File: config.mk
export PLATFORM = asap7
export DESIGN_NAME = apb_master
export DESIGN_NICKNAME = d
export VERILOG_FILES = /design/src/rtl/apb_pkg.sv /design/src/rtl/apb_master_timer.sv /design/src/rtl/apb_master.sv
export SDC_FILE = /design/constraint.sdc
export NUM_CORES = 1
export LEC_CHECK = 0
export ABC_AREA = 0
export BUFFER_PORTS_ARGS = -buffer_cell BUFx2_ASAP7_75t_R
export CAP_MARGIN = 20
export CELL_PAD_IN_SITES_DETAIL_PLACEMENT = 0
export CELL_PAD_IN_SITES_GLOBAL_PLACEMENT = 1
export CORE_MARGIN = 1.5
export CORE_UTILIZATION = 38
export CORNER = WC
export CTS_BUF_LIST = BUFx8_ASAP7_75t_R
export CTS_CLUSTER_DIAMETER = 40
export CTS_CLUSTER_SIZE = 12
export DETAILED_ROUTE_END_ITERATION = 10
export PLACE_DENSITY = 0.89
export SKIP_LAST_GASP = 1
export SLEW_MARGIN = 20
export SYNTH_ARGS = -nofsm -noshare
export SYNTH_HDL_FRONTEND = slang
export SYNTH_SLANG_ARGS = --single-unit
File: constraint.sdc
# times in ps, capacitances in fF
create_clock -name pclk_i -period 400 [get_ports pclk_i]
set_input_delay 40 -clock pclk_i [delete_from_list [all_inputs] [get_ports pclk_i]]
set_output_delay 40 -clock pclk_i [all_outputs]
set_load 3 [all_outputs]
File: src/rtl/apb_pkg.sv
// ============================================================================
// apb_pkg : shared types and defaults for the APB3 requester
// Rev 1.0
// ============================================================================
`default_nettype none

package apb_pkg;

  localparam int APB_DEFAULT_WIDTH      = 8;
  localparam int APB_DEFAULT_ADDR_WIDTH = 4;

  typedef enum logic [1:0] {
    ST_IDLE   = 2'd0,
    ST_SETUP  = 2'd1,
    ST_ACCESS = 2'd2,
    ST_RESP   = 2'd3
  } apb_state_e;

  typedef struct packed {
    logic [APB_DEFAULT_WIDTH-1:0] rdata;
    logic                         err;
  } apb_rsp_t;

endpackage

`default_nettype wire

File: src/rtl/apb_master_timer.sv
// ============================================================================
// apb_master_timer : ACCESS wait-state counter with clear, enable and expiry
// Rev 1.0
// ============================================================================
`default_nettype none

module apb_master_timer #(
  parameter int LIMIT = 15
) (
  input  logic clk_i,
  input  logic rst_i,
  input  logic clr_i,
  input  logic en_i,
  output logic expired_o
);

  localparam int CNT_W = (LIMIT < 2) ? 1 : $clog2(LIMIT + 1);

  logic [CNT_W-1:0] count_q;
  logic [CNT_W-1:0] count_d;

  always_comb begin
    count_d = count_q;
    if (clr_i) begin
      count_d = '0;
    end else if (en_i) begin
      count_d = count_q + 1'b1;
    end
  end

  always_ff @(posedge clk_i) begin
    if (rst_i) begin
      count_q <= '0;
    end else begin
      count_q <= count_d;
    end
  end

  // Flags the stalled cycle whose increment would bring the count to LIMIT.
  assign expired_o = en_i && (count_q == CNT_W'(LIMIT - 1));

endmodule

`default_nettype wire

File: src/rtl/apb_master.sv
// ============================================================================
// apb_master : valid/ready command to single APB3 transfer requester
// Optional wait-state timeout enabled by defining APB_MASTER_TIMEOUT_EN.
// Rev 1.0
// ============================================================================
`default_nettype none

module apb_master
  import apb_pkg::*;
#(
  parameter int WIDTH      = APB_DEFAULT_WIDTH,
  parameter int ADDR_WIDTH = APB_DEFAULT_ADDR_WIDTH
`ifdef APB_MASTER_TIMEOUT_EN
  ,
  parameter int TIMEOUT    = 15
`endif
) (
  input  logic                  pclk_i,
  input  logic                  preset_i,
  input  logic                  cmd_valid_i,
  output logic                  cmd_ready_o,
  input  logic                  cmd_write_i,
  input  logic [ADDR_WIDTH-1:0] cmd_addr_i,
  input  logic [WIDTH-1:0]      cmd_wdata_i,
  output logic                  rsp_valid_o,
  input  logic                  rsp_ready_i,
  output logic [WIDTH-1:0]      rsp_rdata_o,
  output logic                  rsp_err_o,
  output logic                  psel_o,
  output logic                  penable_o,
  output logic                  pwrite_o,
  output logic [ADDR_WIDTH-1:0] paddr_o,
  output logic [WIDTH-1:0]      pwdata_o,
  input  logic [WIDTH-1:0]      prdata_i,
  input  logic                  pready_i,
  input  logic                  pslverr_i
);

  apb_state_e            state_q, state_d;
  logic [ADDR_WIDTH-1:0] paddr_q, paddr_d;
  logic                  pwrite_q, pwrite_d;
  logic [WIDTH-1:0]      pwdata_q, pwdata_d;
  logic [WIDTH-1:0]      rdata_q, rdata_d;
  logic                  err_q, err_d;
  logic                  timer_expired;

`ifdef APB_MASTER_TIMEOUT_EN
  apb_master_timer #(
    .LIMIT     (TIMEOUT)
  ) u_timer (
    .clk_i     (pclk_i),
    .rst_i     (preset_i),
    .clr_i     (state_q == ST_SETUP),
    .en_i      ((state_q == ST_ACCESS) && !pready_i),
    .expired_o (timer_expired)
  );
`else
  assign timer_expired = 1'b0;
`endif

  always_comb begin
    state_d  = state_q;
    paddr_d  = paddr_q;
    pwrite_d = pwrite_q;
    pwdata_d = pwdata_q;
    rdata_d  = rdata_q;
    err_d    = err_q;
    case (state_q)
      ST_IDLE: begin
        if (cmd_valid_i) begin
          paddr_d  = cmd_addr_i;
          pwrite_d = cmd_write_i;
          pwdata_d = cmd_wdata_i;
          state_d  = ST_SETUP;
        end
      end
      ST_SETUP: state_d = ST_ACCESS;
      ST_ACCESS: begin
        // A ready slave takes priority over an expiring timer.
        if (pready_i) begin
          rdata_d = pwrite_q ? '0 : prdata_i;
          err_d   = pslverr_i;
          state_d = ST_RESP;
        end else if (timer_expired) begin
          rdata_d = '0;
          err_d   = 1'b1;
          state_d = ST_RESP;
        end
      end
      ST_RESP: begin
        if (rsp_ready_i) begin
          state_d = ST_IDLE;
        end
      end
      default: state_d = ST_IDLE;
    endcase
  end

  always_ff @(posedge pclk_i) begin
    if (preset_i) begin
      state_q  <= ST_IDLE;
      paddr_q  <= '0;
      pwrite_q <= 1'b0;
      pwdata_q <= '0;
      rdata_q  <= '0;
      err_q    <= 1'b0;
    end else begin
      state_q  <= state_d;
      paddr_q  <= paddr_d;
      pwrite_q <= pwrite_d;
      pwdata_q <= pwdata_d;
      rdata_q  <= rdata_d;
      err_q    <= err_d;
    end
  end

  assign cmd_ready_o = (state_q == ST_IDLE) && !preset_i;
  assign psel_o      = (state_q == ST_SETUP) || (state_q == ST_ACCESS);
  assign penable_o   = (state_q == ST_ACCESS);
  assign rsp_valid_o = (state_q == ST_RESP);
  assign paddr_o     = paddr_q;
  assign pwrite_o    = pwrite_q;
  assign pwdata_o    = pwdata_q;
  assign rsp_rdata_o = rdata_q;
  assign rsp_err_o   = err_q;

endmodule

`default_nettype wire

==> results.py, run 1 <==
metrics = {
    "global_route": {
        "grt.total_usage_pct": 4.337,
        "overflow": 0,
        "grt_max_degree": 28,
        "grt_pass1_vias": 1246,
        "grt_pass1_wl_um": 561,
    },
    "route": {
        "first_iter_violations": 12,
        "drt-total-wl_um": 341,
        "wl_m4_um": 41,
        "first_pass_iters": 3,
        "wl_per_cell_um": 1.470,
        "wl_m3_um": 135,
        "drtAntennaViolNets": 0,
        "routed_via_density": 5.198,
        "drc": 0,
        "vias": 1206,
        "drt-m2-wl_um": 144,
    },
    "clock_network": {
        "post_cts_resized": 0,
        "cts_sinks": 24,
        "postCtsSetupBuffers": 0,
        "clkSlewWorstSetupHoldPaths_ps": 24,
        "cts_root_buf": "BUFx8",
        "clkLatencyLatePin_ps": 64,
        "cts_tree": "built",
        "clk_path_buf_depth": 2,
        "cts_buffers": 3,
        "ctsHtreeMaxLevel": 1,
    },
    "logic_synthesis": {
        "yosysTopAreaCell": "DFFHQNx1",
        "synth.most_common_cell": "INVx1",
        "ys_types": 20,
        "synth_cells": 145,
        "synth_area_sq_um": 18.02,
        "synth_top_cell_area_share_pct": 38.83,
        "synth_common_cells": "INVx1, DFFHQNx1, NAND2x1",
        "yosysWarnings": 1,
        "yosysSeqAreaShare_pct": 38.83,
        "synthArstFlopShare_pct": 0,
        "synth_nets": 172,
        "synth_seq_cells": 24,
        "synthTopCellsByArea": "DFFHQNx1, OA211x2, NAND2x1, BUFx6f, INVx1",
        "synth_ff_type": "DFFHQNx1",
        "synth_area_per_cell_sq_um": 0.1243,
    },
    "run": {
        "maxCapViolCount": 0,
    },
    "timing": {
        "hold_ws_ps": 14.19,
        "hold_viol_final": 0,
        "maxSlewViolCount": 0,
        "min_period_ps": 382.6,
        "setup_viol_count_final": 0,
        "worst_pin_slew_ps": 188.9,
        "rsz0062_at_grt": "false",
        "relSlewSlack_pct": 40.96,
        "max_freq_mhz": 2613,
        "setup-tns-final_ps": 0,
        "finalCritPeriodShare_pct": 95.66,
        "clock-skew-final_ps": 2.424,
    },
    "floorplan": {
        "die_area_sq_um": 97.73,
        "ios": 53,
        "rows": 25,
        "fp.dieH_um": 9.886,
        "die_w_um": 9.886,
        "initial_core_util_pct": 38.93,
        "core-area_sq_um": 46.29,
    },
    "layout": {
        "fin_nets": 211,
        "drive_above_1_share_pct": 47.25,
        "areaGrowthSynthToFinish_pct": 20.39,
        "antenna_cells": 0,
    },
    "placed_design": {
        "io_buffers": 52,
        "gp_congestion": 0.5018,
        "dpl.hpwl_um": 268,
    },
    "power": {
        "p_per_area_nw_per_um2": 6271,
        "ir_drop_mv": 1.459,
        "cellLeakagePower_nw": 260.1,
        "report.power.total_uw": 136.0,
    },
    "critical_path": {
        "cp_common_cell": "BUFx2",
        "cp_cell_sequence": "BUFx2 -> AND2x2 -> BUFx2",
        "cp_slowest_cell": "DFFHQNx1",
        "cp-start-kind": "register",
        "worstPathRequired_ps": 360,
        "worst_setup_path_end_kind": "primary output",
        "crit_path_max_incr_delay_ps": 134,
        "path_max_fanout": 10,
        "path_class": "register to primary output",
        "cp.arrival_ps": 343,
    },
    "hold_path": {
        "hold_class": "primary input to register",
    },
    "run_status": {
        "status": "complete, no violations",
    },
}
[power by group]
part | internal, mW | total, mW | leakage, nW | switching, mW
clock | 0.0200 | 0.0363 | 9.90 | 0.0163
sequential | 0.0622 | 0.0665 | 64.9 | 0.00424
combinational | 0.0165 | 0.0332 | 185 | 0.0165
[timing repair]
| item | CTS | global route |
|---|---|---|
| hold endpoints to repair | 1 | 0 |
| setup endpoints to repair | 0 | 0 |
| hold buffers | 1 | 0 |
[cells by family after synthesis]
family	after synthesis	share of synthesized area (%)
AO/OA/AOI/OAI	27	16.34
XOR/XNOR	1	0.8900
buffers and inverters	49	19.98
flip-flops	24	38.83
AND/OR/NAND/NOR	44	23.95
[cells in the final DEF, fill, tap and decap left out, types with 2 or more instances in the layout]
cell type | Yosys | final
BUFx8 | 0 | 3
AND2x2 | 8 | 8
INVx1 | 26 | 26
NOR2x1 | 9 | 9
BUFx2 | 13 | 57
AO21x1 | 10 | 10
OA211x2 | 13 | 13
AND5x1 | 9 | 9
NAND2x1 | 14 | 14
DFFHQNx1 | 24 | 24
AOI21x1 | 2 | 2
[routing by layer]
| layer | GRT usage (%) | share of wire (%) |
|---|---|---|
| M2 | 9.290 | 42 |
| M3 | 7.202 | 40 |
| M4 | 3.040 | 12 |
| M5 | 1.915 | 5.9 |
| M6 | 0 | 0 |
| M7 | 0 | 0 |
[path summary, 6_finish.rpt]
check | slack [ps] | start | end | cells past startpoint
hold reg to reg | 104 | rsp_rdata_o[2]$_SDFFE_PP0P_ | rsp_rdata_o[2]$_SDFFE_PP0P_ | 2
hold / removal | 14 | rsp_ready_i | state_q[1]$_SDFFE_PP0P_ | 3
setup reg to reg | 52 | state_q[0]$_SDFFE_PP0P_ | pwdata_o[0]$_SDFFE_PP0P_ | 3
setup / recovery | 17 | state_q[0]$_SDFFE_PP0P_ | penable_o | 3
[metrics by stage]
stage / instance area [sq um] / utilization (%) / setup WS (ps) / std cells
3_5_place_dp: 21.10 / 45.57 / 48.73 / 228
5_1_grt: 21.70 / 46.87 / 6.110 / 232
4_1_cts: 21.70 / 46.87 / 14.93 / 232
2_1_floorplan: 18.02 / - / 93.87 / 145
6_report: 21.70 / 46.87 / 17.37 / 232
3_3_place_gp: 21.10 / 45.57 / 55.21 / 228
[final cells by class]
| type | instances | area [sq um] |
|---|---|---|
| repair buffers | 57 | 4.155 |
| multi-input cells | 72 | 7.421 |
| well taps | 50 | 1.458 |
| fillers | 272 | 24.60 |
| inverters | 26 | 1.137 |
| flip-flops and latches | 24 | 6.998 |
| clock buffers | 3 | 0.5249 |
[registers in the layout, summed over array words and instances (netlist names)]
register,cells
pwdata_o,8
state_q,2
paddr_o,4
rsp_err_o,1
rsp_rdata_o,8
pwrite_o,1
[worst max-delay path: cells and delay by family (launching register included)]
kind                   cells  cell delay, ps
buffers and inverters      2             106
DFF                        1             134
and+or+nand+nor            1              38
Power figures use the tool's default switching activity.
==> run 2: changes to the inputs <==
Settings changed: BUFFER_PORTS_ARGS -buffer_cell BUFx2_ASAP7_75t_R to not set, DONT_BUFFER_PORTS set to 1, PLACE_DENSITY 0.89 to 0.75.
==> results.py, run 2 (synthesis results as in run 1) <==
metrics = {
    "run_status": {
        "status": "complete, no violations",
    },
    "clock_network": {
        "cts_buffers": 3,
        "ctsHtreeMaxLevel": 1,
        "cts_root_buf": "BUFx8",
        "clkLatencyLatePin_ps": 64,
        "post_cts_resized": 0,
        "clkSlewWorstSetupHoldPaths_ps": 25,
        "cts_sinks": 24,
        "clk_path_buf_depth": 2,
        "cts_tree": "built",
    },
    "timing": {
        "rsz0062_at_grt": "false",
        "max_freq_mhz": 2812,
        "maxSlewViolCount": 0,
        "worst_pin_slew_ps": 192.1,
        "clock-skew-final_ps": 2.369,
        "min_period_ps": 355.6,
        "relSlewSlack_pct": 39.97,
        "setup_viol_count_final": 0,
        "finalCritPeriodShare_pct": 88.90,
        "hold_viol_final": 0,
        "setup-tns-final_ps": 0,
    },
    "global_route": {
        "grt_pass1_wl_um": 566,
        "grt_max_degree": 28,
        "grt_pass1_vias": 1200,
        "overflow": 0,
        "grt.total_usage_pct": 4.571,
    },
    "critical_path": {
        "path_class": "register to primary output",
        "cp-start-kind": "register",
        "cp.arrival_ps": 316,
        "path_max_fanout": 10,
        "r2r_cells": 4,
        "worstPathRequired_ps": 360,
        "worst_setup_path_end_kind": "primary output",
    },
    "hold_path": {
        "whs_path_depth": 2,
        "hold_class": "primary input to register",
    },
    "layout": {
        "final_cell_mix": "INVx1, DFFHQNx1, BUFx2",
        "fin_nets": 172,
        "final_util_pct": 41.10,
        "layout_commonest_cell": "INVx1",
        "n_fill_cell": 227,
        "areaGrowthSynthToFinish_pct": 5.582,
        "antenna_cells": 0,
        "drive_above_1_share_pct": 33.33,
    },
    "power": {
        "p_per_area_nw_per_um2": 7212,
        "cellLeakagePower_nw": 207.1,
        "ir_drop_mv": 1.716,
    },
    "route": {
        "first_iter_violations": 31,
        "first_pass_iters": 2,
        "drt-total-wl_um": 361,
        "routed_via_density": 6.026,
        "drtAntennaViolNets": 0,
        "wl_per_cell_um": 1.861,
        "vias": 1169,
        "drc": 0,
    },
    "placed_design": {
        "dpl.hpwl_um": 265.8,
        "gp_congestion": 0.5319,
        "io_buffers": 0,
    },
    "run": {
        "maxCapViolCount": 0,
    },
    "floorplan": {
        "core-area_sq_um": 46.29,
        "rows": 25,
        "fp.dieH_um": 9.886,
        "die_w_um": 9.886,
        "die_area_sq_um": 97.73,
        "initial_core_util_pct": 38.93,
        "ios": 53,
    },
}
==> run 2: worst paths after layout <==
kind                                                   from                          end  slack, ps
worst min-delay path                              pslverr_i       rsp_err_o$_SDFFE_PP0P_          7
worst min register to register  rsp_rdata_o[2]$_SDFFE_PP0P_  rsp_rdata_o[2]$_SDFFE_PP0P_        106
worst max register to register      state_q[0]$_SDFFE_PP0P_  rsp_rdata_o[1]$_SDFFE_PP0P_         69
worst max-delay path                state_q[1]$_SDFFE_PP0P_                    penable_o         44
==> run 2: stage by stage <==
step           total power [mW]  std cells  area [sq um]  hold slack [ps]  worst slack [ps]
5_1_grt                  0.1409        194         19.03            7.342             31.35
3_5_place_dp            0.09269        174         17.16            33.41             70.49
2_1_floorplan           0.09882        145         18.02            34.09             93.87
3_3_place_gp            0.09215        174         17.16            32.70             74.92
4_1_cts                  0.1380        194         19.03            6.571             44.03
6_report                 0.1372        194         19.03            7.379             44.40
==> run 2: final cells by class <==
class / instances / area (sq um) / share of cell area, %
well taps: 50 / 1.458 / 7.663
multi-input cells: 72 / 7.421 / 39.00
flip-flops and latches: 24 / 6.998 / 36.78
inverters: 26 / 1.137 / 5.977
clock buffers: 4 / 0.6998 / 3.678
repair buffers: 18 / 1.312 / 6.897
==> run 2: worst max-delay path: stages, from the launching register on <==
cell      delay (ps)
DFFHQNx1         119
INVx1             70
AND2x2            61
==> run 2: what timing repair did <==
action | in CTS | in global routing
hold endpoints to repair | 23 | 0
hold buffers | 16 | 0
setup buffers | 0 | 0
==> run 2: where the power goes <==
| part | leakage (nW) | switching, mW | internal, mW |
|---|---|---|---|
| clock | 13.2 | 0.0173 | 0.0266 |
| sequential | 64.9 | 0.00391 | 0.0622 |
| combinational | 129 | 0.0155 | 0.0116 |
==> run 2: layer usage <==
layer	vias to the layer above	routed length [um]	track usage, %
M6	0	0	0
M5	0	38	3.021
M7	-	0	0
M4	39	25	1.808
M2	606	135	8.735
M3	71	161	8.844
M1	453	-	-
==> run 3: changes to the inputs <==
Settings changed: CORE_MARGIN 1.5 to 2.5, CTS_BUF_LIST BUFx8_ASAP7_75t_R to not set, PLACE_DENSITY 0.75 to not set, PLACE_DENSITY_LB_ADDON set to 0.1.
==> results.py, run 3 (synthesis results as in run 1) <==
metrics = {
    "critical_path": {
        "cp.arrival_ps": 340,
        "path_max_fanout": 10,
        "worst_setup_path_end_kind": "primary output",
        "cp_cell_sequence": "BUFx2 -> AND2x2",
        "r2r_cells": 3,
        "worstPathRequired_ps": 360,
        "path_class": "register to primary output",
        "r2r-start": "state_q[0]$_SDFFE_PP0P_",
        "r2r_end": "pwdata_o[3]$_SDFFE_PP0P_",
        "cp_slowest_cell": "DFFHQNx1",
        "cp-start-kind": "register",
        "r2r_setup_slack_ps": 69,
        "crit_path_max_incr_delay_ps": 146,
    },
    "floorplan": {
        "ios": 53,
        "fp.dieH_um": 11.89,
        "die_area_sq_um": 141.3,
        "initial_core_util_pct": 40.87,
        "rows": 24,
        "core-area_sq_um": 44.09,
        "die_w_um": 11.89,
    },
    "layout": {
        "fin_nets": 190,
        "drive_above_1_share_pct": 41.36,
        "n_fill_cell": 249,
        "areaGrowthSynthToFinish_pct": 10.84,
        "final_util_pct": 45.30,
        "antenna_cells": 0,
        "layout_commonest_cell": "BUFx2",
        "final_cell_mix": "BUFx2, INVx1, DFFHQNx1",
    },
    "global_route": {
        "grt_max_degree": 28,
        "grt_util_m2_pct": 6.433,
        "grt_use_m3_pct": 5.786,
        "grt.total_usage_pct": 3.386,
        "top_usage_layer": "M2",
        "overflow": 0,
        "grtUsagem4_pct": 2.301,
        "grt_pass1_vias": 1124,
        "grt_pass1_wl_um": 587,
    },
    "clock_network": {
        "cts_sinks": 24,
        "ctsHtreeMaxLevel": 1,
        "clkSlewWorstSetupHoldPaths_ps": 64,
        "cts_buffers": 3,
        "clkLatencyLatePin_ps": 73,
        "clk_path_buf_depth": 2,
        "cts_tree": "built",
        "postCtsSetupBuffers": 0,
        "cts_root_buf": "BUFx2",
    },
    "route": {
        "drtAntennaViolNets": 0,
        "first_pass_iters": 2,
        "vias": 1186,
        "wl_per_cell_um": 1.952,
        "drc": 0,
        "routed_via_density": 5.648,
        "drt-total-wl_um": 410,
        "wl_m4_um": 55,
        "wl_m3_um": 159,
        "first_iter_violations": 50,
        "drt-m2-wl_um": 140,
    },
    "timing": {
        "setup_viol_count_final": 0,
        "hold_viol_final": 0,
        "setup-tns-final_ps": 0,
        "worst_slack_ps": 20.24,
        "worst_pin_slew_ps": 198.3,
        "relSlewSlack_pct": 38.03,
        "finalCritPeriodShare_pct": 94.94,
        "maxSlewViolCount": 0,
        "min_period_ps": 379.8,
        "max_freq_mhz": 2633,
        "clock-skew-final_ps": 7.165,
        "rsz0062_at_grt": "false",
    },
    "placed_design": {
        "dpl.hpwl_um": 311.7,
        "gp_congestion": 0.5012,
        "place_ws_ps": 63.12,
        "io_buffers": 0,
    },
    "power": {
        "report.power.total_uw": 122.3,
        "ir_drop_mv": 0.9407,
        "cellLeakagePower_nw": 217.5,
        "p_per_area_nw_per_um2": 6123,
    },
    "run": {
        "maxCapViolCount": 0,
    },
    "hold_path": {
        "whs_path_depth": 4,
        "hp-start": "pready_i",
        "holdPathEnd": "state_q[0]$_SDFFE_PP0P_",
        "hold_class": "primary input to register",
    },
    "run_status": {
        "status": "complete, no violations",
    },
}
run 3: per-layer routing:
layer	vias to the layer above	part of all wire [%]
M4	34	13
M7	-	0
M1	489	-
M3	77	39
M6	0	0
M5	0	13
M2	586	34
run 3: worst max-delay path, delay by kind of cell, from the launching register on:
family                 cells  cell delay (ps)
DFF                        1              146
and+or+nand+nor            1               48
buffers and inverters      1               71
run 3: metrics by stage:
| step | cell area, sq um | hold slack, ps | cells |
|---|---|---|---|
| 3_3_place_gp | 17.15 | 33.34 | 172 |
| 4_1_cts | 19.03 | 1.345 | 197 |
| 5_1_grt | 19.97 | 6.838 | 210 |
| 2_1_floorplan | 18.02 | 34.09 | 145 |
| 6_report | 19.97 | 12.75 | 210 |
| 3_5_place_dp | 17.15 | 33.95 | 172 |
run 3: worst max-delay path by stage:
| stage | depth (start not counted) | from | endpoint |
|---|---|---|---|
| finish | 2 | state_q[0]$_SDFFE_PP0P_ | penable_o |
| global route | 2 | state_q[0]$_SDFFE_PP0P_ | penable_o |
| CTS | 2 | state_q[0]$_SDFFE_PP0P_ | penable_o |
| detailed placement | 3 | state_q[1]$_SDFFE_PP0P_ | rsp_rdata_o[5]$_SDFFE_PP0P_ |
| global placement | 3 | state_q[1]$_SDFFE_PP0P_ | rsp_rdata_o[5]$_SDFFE_PP0P_ |
| floorplan | 5 | state_q[0]$_SDFFE_PP0P_ | paddr_o[0]$_SDFFE_PP0P_ |
run 3: cell type report:
class / count / area (sq um) / share of cell area [%]
Multi-Input combinational cell: 72 / 7.421 / 37.15
Timing Repair Buffer: 36 / 2.668 / 13.36
Clock buffer: 4 / 0.3353 / 1.679
Tap cell: 48 / 1.400 / 7.007
Sequential cell: 24 / 7.013 / 35.11
Inverter: 26 / 1.137 / 5.693
run 3: report_power, final:
group / switching [mW] / leakage, nW / internal (mW) / total [mW]
Combinational: 0.0155 / 147 / 0.0134 / 0.0291
Sequential: 0.00444 / 65.4 / 0.0618 / 0.0663
Clock: 0.0173 / 4.71 / 0.00961 / 0.0269
run 3: repair_timing:
item | in CTS | in global routing
setup endpoints to repair | 1 | 0
resized for setup | 1 | 0
hold buffers | 21 | 13
hold endpoints to repair | 24 | 13
